--- src/rtl/sum_pipe_pkg.sv ---
// sum_pipe_pkg: constants and the 4-bit carry-lookahead group shared by the pipeline stages.
package sum_pipe_pkg;

    localparam int GROUP = 4;

    localparam logic OP_ADD = 1'b0;
    localparam logic OP_SUB = 1'b1;

    typedef struct packed {
        logic             cout;
        logic [GROUP-1:0] sum;
    } cla4_t;

    // One lookahead group: every carry is a flat sum of products of g/p and cin,
    // so the group depth does not grow bit by bit.
    function automatic cla4_t cla4(input logic [GROUP-1:0] x,
                                   input logic [GROUP-1:0] y,
                                   input logic             cin);
        logic [GROUP-1:0] g;
        logic [GROUP-1:0] p;
        logic [GROUP-1:0] c;
        cla4_t            r;
        g = x & y;
        p = x ^ y;
        c[0] = cin;
        c[1] = g[0] | (p[0] & cin);
        c[2] = g[1] | (p[1] & g[0]) | (p[1] & p[0] & cin);
        c[3] = g[2] | (p[2] & g[1]) | (p[2] & p[1] & g[0]) | (p[2] & p[1] & p[0] & cin);
        r.cout = g[3] | (p[3] & g[2]) | (p[3] & p[2] & g[1]) | (p[3] & p[2] & p[1] & g[0])
               | (p[3] & p[2] & p[1] & p[0] & cin);
        r.sum = p ^ c;
        return r;
    endfunction

endpackage

--- src/rtl/cla4_stage.sv ---
// cla4_stage: one pipeline stage resolving result bits [4K+3:4K] with its own
// stage register, valid bit and stall handling.
module cla4_stage
    import sum_pipe_pkg::*;
#(
    parameter int WIDTH = 16,
    parameter int K     = 0
) (
    input  logic             clk,
    input  logic             reset,
    input  logic             in_valid,
    input  logic [WIDTH-1:0] in_a,
    input  logic [WIDTH-1:0] in_bx,
    input  logic [WIDTH-1:0] in_s,
    input  logic             in_c,
    input  logic             down_ready,
    output logic             valid,
    output logic [WIDTH-1:0] a,
    output logic [WIDTH-1:0] bx,
    output logic [WIDTH-1:0] s,
    output logic             c
);

    localparam int LSB = K * GROUP;

    logic             advance;
    cla4_t            grp;
    logic [WIDTH-1:0] s_next;

    // The stage takes new contents when it is empty or its current contents move on.
    assign advance = !valid || down_ready;

    // Resolve this stage's group and merge it into the partial result from upstream.
    always_comb begin
        // NOTE: every variable written here gets a value on every path, so no latch is inferred.
        s_next = in_s;
        grp    = cla4(in_a[LSB +: GROUP], in_bx[LSB +: GROUP], in_c);
        s_next[LSB +: GROUP] = grp.sum;
    end

    // Stage register: load on advance, hold data and valid unchanged while stalled.
    always_ff @(posedge clk or posedge reset) begin
        if (reset) begin
            valid <= 1'b0;
            a     <= '0;
            bx    <= '0;
            s     <= '0;
            c     <= 1'b0;
        end else if (advance) begin
            // NOTE: non-blocking assignments so every stage samples its neighbour's old value.
            valid <= in_valid;
            if (in_valid) begin
                a  <= in_a;
                bx <= in_bx;
                s  <= s_next;
                c  <= grp.cout;
            end
        end
    end

endmodule

--- src/rtl/sum_pipe.sv ---
// sum_pipe: pipelined carry-lookahead adder/subtractor, one 4-bit group per stage,
// valid/ready handshake with full backpressure.
module sum_pipe
    import sum_pipe_pkg::*;
#(
    parameter int WIDTH = 16
) (
    input  logic             clk,
    input  logic             reset,
    input  logic             in_valid,
    output logic             in_ready,
    input  logic [WIDTH-1:0] a,
    input  logic [WIDTH-1:0] b,
    input  logic             c_in,
    input  logic             op,
    output logic             out_valid,
    input  logic             out_ready,
    output logic [WIDTH-1:0] s,
    output logic             c_out,
    output logic             ovf,
    output logic             zero
);

    localparam int LAT = WIDTH / GROUP;

    // Index k is the input of stage k; index k+1 is its registered output.
    logic [LAT:0]     vld;
    logic [LAT:0]     rdy;
    logic [LAT:0]     c_p;
    logic [WIDTH-1:0] a_p  [LAT+1];
    logic [WIDTH-1:0] bx_p [LAT+1];
    logic [WIDTH-1:0] s_p  [LAT+1];

    // Subtract is a + ~b + 1: invert b up front and force the initial carry.
    assign vld[0]  = in_valid;
    assign a_p[0]  = a;
    assign bx_p[0] = (op == OP_SUB) ? ~b : b;
    assign s_p[0]  = '0;
    assign c_p[0]  = (op == OP_ADD) ? c_in : 1'b1;

    // Ready chain: combinational from out_ready back to in_ready, one OR per stage.
    always_comb begin
        rdy      = '0;
        rdy[LAT] = out_ready;
        for (int k = LAT - 1; k >= 0; k--) begin
            rdy[k] = !vld[k+1] || rdy[k+1];
        end
    end

    assign in_ready = rdy[0];

    for (genvar k = 0; k < LAT; k++) begin : stage_g
        cla4_stage #(
            .WIDTH (WIDTH),
            .K     (k)
        ) u_stage (
            .clk        (clk),
            .reset      (reset),
            .in_valid   (vld[k]),
            .in_a       (a_p[k]),
            .in_bx      (bx_p[k]),
            .in_s       (s_p[k]),
            .in_c       (c_p[k]),
            .down_ready (rdy[k+1]),
            .valid      (vld[k+1]),
            .a          (a_p[k+1]),
            .bx         (bx_p[k+1]),
            .s          (s_p[k+1]),
            .c          (c_p[k+1])
        );
    end

    assign out_valid = vld[LAT];
    assign s         = s_p[LAT];
    assign c_out     = c_p[LAT];

    // Flags only describe a result that is actually presented, so they read 0 when idle.
    assign ovf  = out_valid && (a_p[LAT][WIDTH-1] == bx_p[LAT][WIDTH-1])
                            && (s_p[LAT][WIDTH-1] != a_p[LAT][WIDTH-1]);
    assign zero = out_valid && (s_p[LAT] == '0);

endmodule
--- config.mk ---
export PLATFORM = ihp-sg13g2
export DESIGN_NAME = sum_pipe
export DESIGN_NICKNAME = d
export VERILOG_FILES = /design/src/rtl/sum_pipe_pkg.sv /design/src/rtl/cla4_stage.sv /design/src/rtl/sum_pipe.sv
export SDC_FILE = /design/constraint.sdc
export NUM_CORES = 1
export LEC_CHECK = 0
export BUFFER_PORTS_ARGS = -buffer_cell sg13g2_buf_4
export CORE_AREA = 18 18 197 200
export DETAILED_ROUTE_END_ITERATION = 8
export DIE_AREA = 0 0 215 218
export MAX_ROUTING_LAYER = Metal4
export PLACE_DENSITY = 0.71
export SYNTH_ARGS = -nofsm -noshare
export SYNTH_HDL_FRONTEND = slang
export SYNTH_HIERARCHICAL = 1
export SYNTH_SLANG_ARGS = --single-unit
--- constraint.sdc ---
create_clock -name clk -period 1.9 [get_ports clk]
set_input_delay 0.285 -clock clk [delete_from_list [all_inputs] [get_ports clk]]
set_output_delay 0.285 -clock clk [all_outputs]
set_load 0.01 [all_outputs]
==> results of run 1 <==
==> stage by stage <==
stage	hold slack (ns)	util [%]	power (mW)	instance area, sq um	cells
global placement	0.276	29.6	5.52	9390	476
CTS	0.159	32.2	7.47	10200	507
global route	0.147	32.2	7.74	10200	507
finish	0.163	32.2	7.40	10200	507
detailed placement	0.279	29.6	5.58	9390	476
floorplan	0.262	-	5.08	8800	416
==> power breakdown <==
part	switching [mW]	internal, mW	total, mW
clock	0.591	1.28	1.87
sequential	0.383	3.72	4.10
combinational	0.585	0.840	1.43
total	1.56	5.84	7.40
==> registers in the layout, summed over array words and instances (netlist names) <==
name	cells
stage_g.u_stage/s	40
stage_g.u_stage/a	25
stage_g.u_stage/bx	25
stage_g.u_stage/c	4
stage_g.u_stage/valid	4
==> critical path, delay by kind of cell (launching register included) <==
kind,cells,cell delay (ns)
buffers and inverters,2,0.33
and+or+nand+nor,6,0.89
DFF,1,0.21
==> routing by layer <==
layer / part of all wire (%) / track usage, % / wire (um)
Metal5: 0 / - / 0
Metal4: 2.3 / 0 / 307
Metal3: 47 / 6.53 / 6260
Metal2: 51 / 9.55 / 6880
==> worst max-delay path by stage <==
stage                             startpoint                 endpoint  cells after the start
global placement                   out_ready  stage_g[0].u_stage/s[3]                      9
global route        stage_g[3].u_stage/valid  stage_g[0].u_stage/s[3]                      8
finish              stage_g[3].u_stage/valid  stage_g[0].u_stage/s[3]                      8
floorplan                                 op     stage_g[0].u_stage/c                      6
CTS                 stage_g[3].u_stage/valid  stage_g[0].u_stage/s[3]                      8
detailed placement                 out_ready  stage_g[0].u_stage/s[3]                      9
==> layout make-up <==
cell class / count / area (sq um)
inverters: 24 / 131
clock inverters: 14 / 76.2
clock buffers: 17 / 749
multi-input cells: 266 / 3390
fillers: 1990 / 21500
repair buffers: 88 / 1070
flip-flops and latches: 98 / 4800
==> metrics.md, run 1 <==
| Metric | Value |
|---|---|
| Status | complete, but fails checks |
| Failing checks | max-fanout violations |
| Reg2reg start | stage_g[3].u_stage/valid |
| CP Capture Type | flop |
| FMAX | 0.656 GHz |
| Antenna violations before repair | 0 |
| Core Box Area | 31700 sq um |
| Worst-path clk slew | 0.03 ns |
| Area grow syn2layout | 16.2% |
| Finish-stage setup viols | 0 |
| Congestion Overflow GR | 0 |
| Reg-to-Reg End | stage_g[0].u_stage/s[3] |
| R2R Setup Slk | 0.38 ns |
| Setup TNS | 0 ns |
| CTS max path bufs | 2 |
| Fin nets | 533 |
| Detailed placement HPWL | 11200 um |
| CP max-delay cell | nor2b_1 |
| H-tree depth | 4 |
| CTS sink count | 98 |
| Startpoint class of the critical path | flop |
| Max Cap Viol | 0 |
| Most common cell after layout, fill and taps aside | dfrbpq_1 |
| Root buf cell | buf_8 |
| Worst vdd rail ir drop | 6.61 mV |
| Hold Path Class | primary input to flop |
| Die Width | 215 um |
| Pin count of the biggest net entering global routing | 17 |
| Antenna-violating nets left | 0 |
| Post-Syn Instances | 416 |
| Total Die Area | 46900 sq um |
| Tap Cells | 0 |
| Fin crit share | 80.2% |
| Hold Buf Count CTS | 0 |
| Commonest cells after routing, fill and taps aside | 98 x dfrbpq_1, 73 x mux2_1, 59 x buf_4 |
| Critical path, cell by cell | nor2b_1 > nand3_1 > nand2b_1 > nand2_1 > buf_1 > buf_1 > and2_1 > or4_1 |
| Total track usage | 5.45% |
| Number of top-level pins | 59 |
| DR iter-0 viols | 132 |
| CP max stage delay | 0.25 ns |
| Max-slew headroom | 88.6% |
| Final WL | 13500 um |
| Static Leak | 1420 nW |
| Hold Vio Cnt, Final | 0 |
| Mapped Avg Cell Area | 21.1 sq um |
| Biggest fanout along the worst timing path | 8 |
| Number of global-route vias before repair | 3160 |
| Crit path kind | flop to flop |
| Num CTS Buffers | 17 |
| Post-Syn Nets | 454 |
| Initial DRT Pass Iterations | 4 |
| Share of post-route cells with drive strength above 1 | 17.2% |
| PD cells | 724 nW/um^2 |
| Via count | 3019 |
| RSZ-0062 raised after global routing | false |
| Max-slew violations | 0 |
| Initial Utilization | 27.7% |
| DRC | 0 |
| Synthesized area | 8800 sq um |
| CTS tree | done |
| Row count | 47 |
| Setup WS pre-CTS | 0.283 ns |
| Critical path arrival | 1.71 ns |
| Setup Skew | 0.0112 ns |
| Clk Latency, worst-skew pair | 0.30 ns |
| Final WS setup | 0.376 ns |
| YS warnings | 7 |
| Postcts setup bufs | 0 |
| Die Y-Extent | 218 um |
| Hold_sp | in_valid |
| Routed WL per cell | 26.5 um |
| Period minus WS final | 1.52 ns |
| Max-fanout violation count | 1 |
| Routability cong. | 0.582 |
| First-pass GRT wire length | 21100 um |
| Vias/cell | 5.95 |
| WHS Path Cells | 2 |
| Worst reg2reg path depth | 8 |
| Cts repair resizes | 0 |
| CP Data Required Time | 2.08 ns |
| CP most frequent cell | buf_1 |
| Worst slew pin tran | 0.286 ns |
| I/O Buffers | 58 |
| Ant. Diodes | 0 |
| Hold Path Sink | stage_g[0].u_stage/valid |
Note: power is estimated with default switching activity, not from simulation.
==> inputs of run 2 (changes only) <==
--- a/config.mk
+++ b/config.mk
@@ -10,7 +10,7 @@
 export DETAILED_ROUTE_END_ITERATION = 8
 export DIE_AREA = 0 0 215 218
 export MAX_ROUTING_LAYER = Metal4
-export PLACE_DENSITY = 0.71
+export PLACE_DENSITY = 0.74
 export SYNTH_ARGS = -nofsm -noshare
 export SYNTH_HDL_FRONTEND = slang
 export SYNTH_HIERARCHICAL = 1
==> constraint.sdc (replaced) <==
create_clock -name clk -period 1.31 [get_ports clk]
set_input_delay 0.1965 -clock clk [delete_from_list [all_inputs] [get_ports clk]]
set_output_delay 0.1965 -clock clk [all_outputs]
set_load 0.01 [all_outputs]
==> metrics.md, run 2 (synthesis gave the netlist of run 1 again) <==
| Metric | Value |
|---|---|
| CTS sink count | 98 (unchanged) |
| Largest register FFs | 40 (unchanged) |
| Reg2reg start | stage_g[3].u_stage/valid |
| Static Leak | 1410 nW (-1.1%) |
| Clk Latency, worst-skew pair | 0.30 ns (about the same) |
| Core Box Area | 31700 sq um (unchanged) |
| CTS max path bufs | 2 (unchanged) |
| Grt Metal2 use | 9.29% (-0.27 points) |
| Top flop regs | stage_g.u_stage/s: 40 flops, stage_g.u_stage/a: 25 flops, stage_g.u_stage/bx: 25 flops |
| R2R Setup Slk | 0.15 ns (-0.23 ns) |
| Biggest fanout along the worst timing path | 2 (-6) |
| Worst slew pin tran | 0.235 ns (-0.0510 ns) |
| CP Data Required Time | 1.11 ns (-0.97 ns) |
| Util after Layout | 33.0% (+0.74 points) |
| Failing checks | max-fanout violations |
| Critical path buffers and inverters | 2 (unchanged) |
| Antenna-violating nets left | 0 (unchanged) |
| Fin crit share | 96.0% |
| Max Cap Viol | 0 (unchanged) |
| Hold Path Class | primary input to flop |
| Total track usage | 5.60% (+0.16 points) |
| Critical path arrival | 1.06 ns (-0.65 ns) |
| Startpoint class of the critical path | flop |
| Hold_sp | in_valid |
| Vias/cell | 5.80 (-2.5%) |
| First-pass GRT wire length | 21400 um (+1.7%) |
| Detailed placement HPWL | 10900 um (-2.4%) |
| Num CTS Buffers | 17 (unchanged) |
| H-tree depth | 4 (unchanged) |
| Reg area | 4820 sq um (+0.38%) |
| Routability cong. | 0.589 (+1.2%) |
| Max-fanout violation count | 1 (unchanged) |
| Layer with the highest usage | Metal2 |
| I/O Buffers | 58 (unchanged) |
| Initial DRT Pass Iterations | 4 (unchanged) |
| Share of post-route cells with drive strength above 1 | 21.1% (+4.0 points) |
| Status | complete, but fails checks |
| Worst Setup SP | stage_g[3].u_stage/valid |
| CP delay by family, top | simple AND/OR/NAND/NOR gates |
| DR iter-0 viols | 138 (+4.5%) |
| Hold Path Sink | stage_g[0].u_stage/valid |
| Most common cell after layout, fill and taps aside | dfrbpq_1 |
| Antenna violations before repair | 0 (unchanged) |
| CP max-delay cell | dfrbpq_1 |
| Number of top-level pins | 59 (unchanged) |
| Largest Register | stage_g.u_stage/s |
| Tap Cells | 0 (unchanged) |
| Worst reg2reg path depth | 7 (-1) |
| Period minus WS final | 1.26 ns |
| Area of the multi-input gates | 3400 sq um (+0.11%) |
| WHS Path Cells | 2 (unchanged) |
| Hold Vio Cnt, Final | 0 (unchanged) |
| Crit path kind | flop to output pin |
| Via count | 3047 (+0.93%) |
| Finish-stage setup viols | 0 (unchanged) |
| PD cells | 1040 nW/um^2 (+43%) |
| Fin nets | 551 (+3.4%) |
| FMAX | 0.795 GHz |
| Area grow syn2layout | 18.9% |
| Root buf cell | buf_8 |
| Commonest cells after routing, fill and taps aside | 88 x dfrbpq_1, 73 x mux2_1, 59 x buf_4 |
| Metal3 usage | 7.16% (+0.62 points) |
| Total Die Area | 46900 sq um (unchanged) |
| Number of global-route vias before repair | 3315 (+4.9%) |
| Final WL | 13500 um (+0.29%) |
| CP max stage delay | 0.18 ns (-0.07 ns) |
| CP Capture Type | output pin |
| Metal4 usage | 0% (unchanged) |
| Ant. Diodes | 0 (unchanged) |
| Reg-to-Reg End | stage_g[0].u_stage/bx[8] |
| Pin count of the biggest net entering global routing | 17 (unchanged) |
| Worst-path clk slew | 0.03 ns (about the same) |
| Max-slew violations | 0 (unchanged) |
| Initial Utilization | 27.7% (unchanged) |
| CTS tree | done |
| Routed WL per cell | 25.7 um (-3.1%) |
| Setup Skew | 0.00809 ns (-0.00306 ns) |
| Die Y-Extent | 218 um (unchanged) |
| Critical path, cell by cell | buf_2 > nor2b_1 > nand4_1 > nor4_2 > buf_4 |
| Die Width | 215 um (unchanged) |
| Max-slew headroom | 90.6% (+2.0 points) |
| RSZ-0062 raised after global routing | true |
| Row count | 47 (unchanged) |
| Congestion Overflow GR | 0 (unchanged) |
| Setup TNS | 0 ns (unchanged) |
| Worst vdd rail ir drop | 20.5 mV (+210%) |
| Fillers | 2005 (+0.75%) |
| DRC | 0 (unchanged) |
| Worst hold slack | 0.0887 ns (-0.0744 ns) |
| Hold Buf Count CTS | 0 (unchanged) |
| Total power | 10.9 mW (+47%) |
[run 2: cell type report]
class,instances,share of cell area [%]
Multi-Input combinational cell,266,32.5
Sequential cell,98,46.1
Timing Repair Buffer,106,12.3
Clock buffer,17,7.17
Inverter,24,1.25
Clock inverter,14,0.729
[run 2: through the flow]
stage | area [sq um] | std cells | worst slack [ns]
2_1_floorplan | 8800 | 416 | 0.149
3_3_place_gp | 9550 | 487 | 0.0848
3_5_place_dp | 9550 | 487 | 0.0646
4_1_cts | 10400 | 522 | 0.000804
5_1_grt | 10500 | 525 | -0.0241
6_report | 10500 | 525 | 0.0522
[run 2: worst max path at each step]
stage | depth (start not counted) | to | slack, ns
global placement | 8 | stage_g[0].u_stage/bx[8] | 0.08
CTS | 4 | zero | 0.0008
floorplan | 6 | stage_g[0].u_stage/c | 0.15
global route | 4 | zero | -0.02
finish | 5 | zero | 0.05
detailed placement | 9 | stage_g[1].u_stage/s[4] | 0.06
[run 2: routing by layer]
metal   share of wire [%]  vias up  wire length [um]
Metal2                 51     1316              6820
Metal5                  0        -                 0
Metal4                1.0        0               136
Metal3                 48       27              6530
Metal1                  -     1704                 -
[run 2: power by group]
| group | internal (mW) | switching [mW] |
|---|---|---|
| Combinational | 1.28 | 0.884 |
| Clock | 1.86 | 0.871 |
| Sequential | 5.42 | 0.541 |
[run 2: repair_timing]
| action | CTS | global route |
|---|---|---|
| pin swaps | 5 | 3 |
| cloned | 0 | 0 |
| resized for setup | 11 | 1 |
| setup endpoints to repair | 2 | 2 |
| setup buffers | 4 | 4 |
[run 2: worst reg2reg max path: cells and delay by family (launching register included)]
| family | cells | stage delay [ns] |
|---|---|---|
| AND/OR/NAND/NOR | 4 | 0.48 |
| buffers and inverters | 2 | 0.21 |
| multiplexers | 1 | 0.17 |
| flip-flops | 1 | 0.18 |
==> inputs of run 3 (changes only) <==
--- a/config.mk
+++ b/config.mk
@@ -9,8 +9,8 @@
 export CORE_AREA = 18 18 197 200
 export DETAILED_ROUTE_END_ITERATION = 8
 export DIE_AREA = 0 0 215 218
-export MAX_ROUTING_LAYER = Metal4
 export PLACE_DENSITY = 0.74
+export SETUP_SLACK_MARGIN = 0.15
 export SYNTH_ARGS = -nofsm -noshare
 export SYNTH_HDL_FRONTEND = slang
 export SYNTH_HIERARCHICAL = 1
==> metrics.md, run 3 (synthesis gave the netlist of run 1 again) <==
| Metric | Value |
|---|---|
| Status | complete, but fails checks |
| Failing checks | max-fanout violations |
| Startpoint class of the critical path | flop |
| Tap Cells | 0 (unchanged) |
| Max Cap Viol | 0 (unchanged) |
| H-tree depth | 4 (unchanged) |
| Metal2 Wirelength | 6520 um (-4.5%) |
| Die Width | 215 um (unchanged) |
| Commonest cells after routing, fill and taps aside | 89 x dfrbpq_1, 73 x mux2_1, 59 x buf_4 |
| CTS tree | done |
| Area grow syn2layout | 22.4% |
| Number of global-route vias before repair | 3208 (-3.2%) |
| Vias/cell | 5.71 (-1.7%) |
| Total track usage | 3.87% (-1.7 points) |
| Routed WL per cell | 25.0 um (-2.6%) |
| Root buf cell | buf_8 |
| Antenna-violating nets left | 0 (unchanged) |
| Clk Latency, worst-skew pair | 0.29 ns (about the same) |
| Final WS setup | 0.0408 ns (-0.0114 ns) |
| Die Y-Extent | 218 um (unchanged) |
| Placed Instances | 485 (-0.41%) |
| Worst slew pin tran | 0.219 ns (-0.0162 ns) |
| Hold Path Class | primary input to flop |
| Max-slew headroom | 91.3% (+0.65 points) |
| Max-fanout violation count | 1 (unchanged) |
| CTS max path bufs | 2 (unchanged) |
| Core Box Area | 31700 sq um (unchanged) |
| Final instance area | 10800 sq um (+2.9%) |
| Fin crit share | 96.9% (+0.87 points) |
| Total Die Area | 46900 sq um (unchanged) |
| Final std cells w/o fill | 531 (+1.1%) |
| Ant. Diodes | 0 (unchanged) |
| Critical path arrival | 1.07 ns (about the same) |
| WL Metal4 | 90 um (-34%) |
| Largest Register | stage_g.u_stage/s |
| Max-slew violations | 0 (unchanged) |
| R2R Setup Slk | 0.17 ns (+0.02 ns) |
| CP Data Required Time | 1.11 ns (about the same) |
| First-pass GRT wire length | 20500 um (-4.2%) |
| Via count | 3030 (-0.56%) |
| Num CTS Buffers | 17 (unchanged) |
| Fin nets | 557 (+1.1%) |
| Reg area | 4820 sq um (about the same) |
| Static Leak | 1390 nW (-1.0%) |
| DR iter-0 viols | 129 (-6.5%) |
| Critical Path Sink | zero |
| Area of the multi-input gates | 3470 sq um (+2.0%) |
| Pin count of the biggest net entering global routing | 17 (unchanged) |
| Routability cong. | 0.484 (-18%) |
| Row count | 47 (unchanged) |
| Most common cell after layout, fill and taps aside | dfrbpq_1 |
| Worst reg2reg path depth | 7 (unchanged) |
| Hold Vio Cnt, Final | 0 (unchanged) |
| Setup Skew | 0.00343 ns (-0.00466 ns) |
| Biggest fanout along the worst timing path | 2 (unchanged) |
| WHS Path Cells | 2 (unchanged) |
| Initial DRT Pass Iterations | 4 (unchanged) |
| Number of top-level pins | 59 (unchanged) |
| Setup WS pre-CTS | 0.0252 ns (-0.0394 ns) |
| Final WL | 13300 um (-1.5%) |
| Largest register FFs | 40 (unchanged) |
| Congestion Overflow GR | 0 (unchanged) |
| Finish-stage setup viols | 0 (unchanged) |
| Worst-path clk slew | 0.03 ns (about the same) |
| Detailed placement HPWL | 10700 um (-2.0%) |
| I/O Buffers | 58 (unchanged) |
| Initial Utilization | 27.7% (unchanged) |
| Crit path kind | flop to output pin |
| Worst vdd rail ir drop | 10.4 mV (-49%) |
| FMAX | 0.788 GHz (-0.89%) |
| Worst Setup SP | stage_g[3].u_stage/s[5] |
| CP Capture Type | output pin |
| Fillers | 1991 (-0.70%) |
| DRC | 0 (unchanged) |
| Top flop regs | stage_g.u_stage/s: 40 flops, stage_g.u_stage/a: 25 flops, stage_g.u_stage/bx: 25 flops |
| PD cells | 1010 nW/um^2 (-2.4%) |
| RSZ-0062 raised after global routing | true |
| CTS sink count | 98 (unchanged) |
| Antenna violations before repair | 0 (unchanged) |
| Reg-to-Reg End | stage_g[1].u_stage/a[11] |
| Reg2reg start | stage_g[3].u_stage/valid |
| WL Metal3 | 6680 um (+2.3%) |
| Period minus WS final | 1.27 ns (+0.0114 ns) |
| Placed instance area | 9490 sq um (-0.63%) |
| Share of post-route cells with drive strength above 1 | 25.2% (+4.1 points) |
-- run 3: cell types whose count changed in the layout (fill, tap and decap cells not counted), moves of 2 or more --
cell | previous run | this run
buf_2 | 10 | 8
nand2_1 | 35 | 29
nand2_2 | 0 | 6
nand2b_2 | 0 | 4
and2_1 | 9 | 7
nand2b_1 | 8 | 4
and2_2 | 0 | 2
buf_1 | 33 | 30
buf_8 | 5 | 15
-- run 3: layout make-up --
| cell class | count | share of cell area [%] |
|---|---|---|
| inverter | 24 | 1.21 |
| sequential | 98 | 44.8 |
| multi-input combinational | 266 | 32.2 |
| timing repair buffer | 112 | 14.1 |
| clock buffer | 17 | 6.96 |
| clock inverter | 14 | 0.708 |
-- run 3: how the worst min path moves through the flow --
stage | from | endpoint
floorplan | stage_g[0].u_stage/s[0] | stage_g[0].u_stage/s[0]
global placement | stage_g[2].u_stage/s[9] | stage_g[2].u_stage/s[9]
detailed placement | stage_g[1].u_stage/s[4] | stage_g[1].u_stage/s[4]
CTS | a[14] | stage_g[0].u_stage/a[14]
global route | a[12] | stage_g[0].u_stage/a[12]
finish | a[12] | stage_g[0].u_stage/a[12]
-- run 3: metal layers --
metal   vias to the layer above  part of all wire, %  GRT usage [%]
Metal5                        -                    0              0
Metal4                        0                 0.68              0
Metal3                       19                   50           7.13
Metal2                     1291                   49           8.45
Metal1                     1720                    -              -
-- run 3: worst max-delay path: stages, from the launching register on --
cell and delay [ns]:
dfrbpq_2 0.18, nor4_2 0.16, nand4_1 0.18, nor4_2 0.12, buf_4 0.13
-- run 3: stage by stage --
stage	hold WS [ns]	setup TNS, ns	total power [mW]	util (%)
finish	0.0925	0	10.9	33.9
global route	0.0566	-0.0898	11.4	33.9
CTS	0.0775	-0.000551	10.9	32.8
detailed placement	0.282	0	8.09	29.9
global placement	0.281	0	8.06	29.9
floorplan	0.262	0	7.37	-
-- run 3: power breakdown --
group | switching [mW] | internal [mW]
combinational | 0.885 | 1.35
sequential | 0.534 | 5.42
clock | 0.862 | 1.86
total | 2.28 | 8.62
-- run 3: repair_timing --
action	in CTS	in global routing
pin swaps	6	7
resized for setup	17	43
setup endpoints to repair	50	68
setup buffers	6	9
hold buffers	0	0
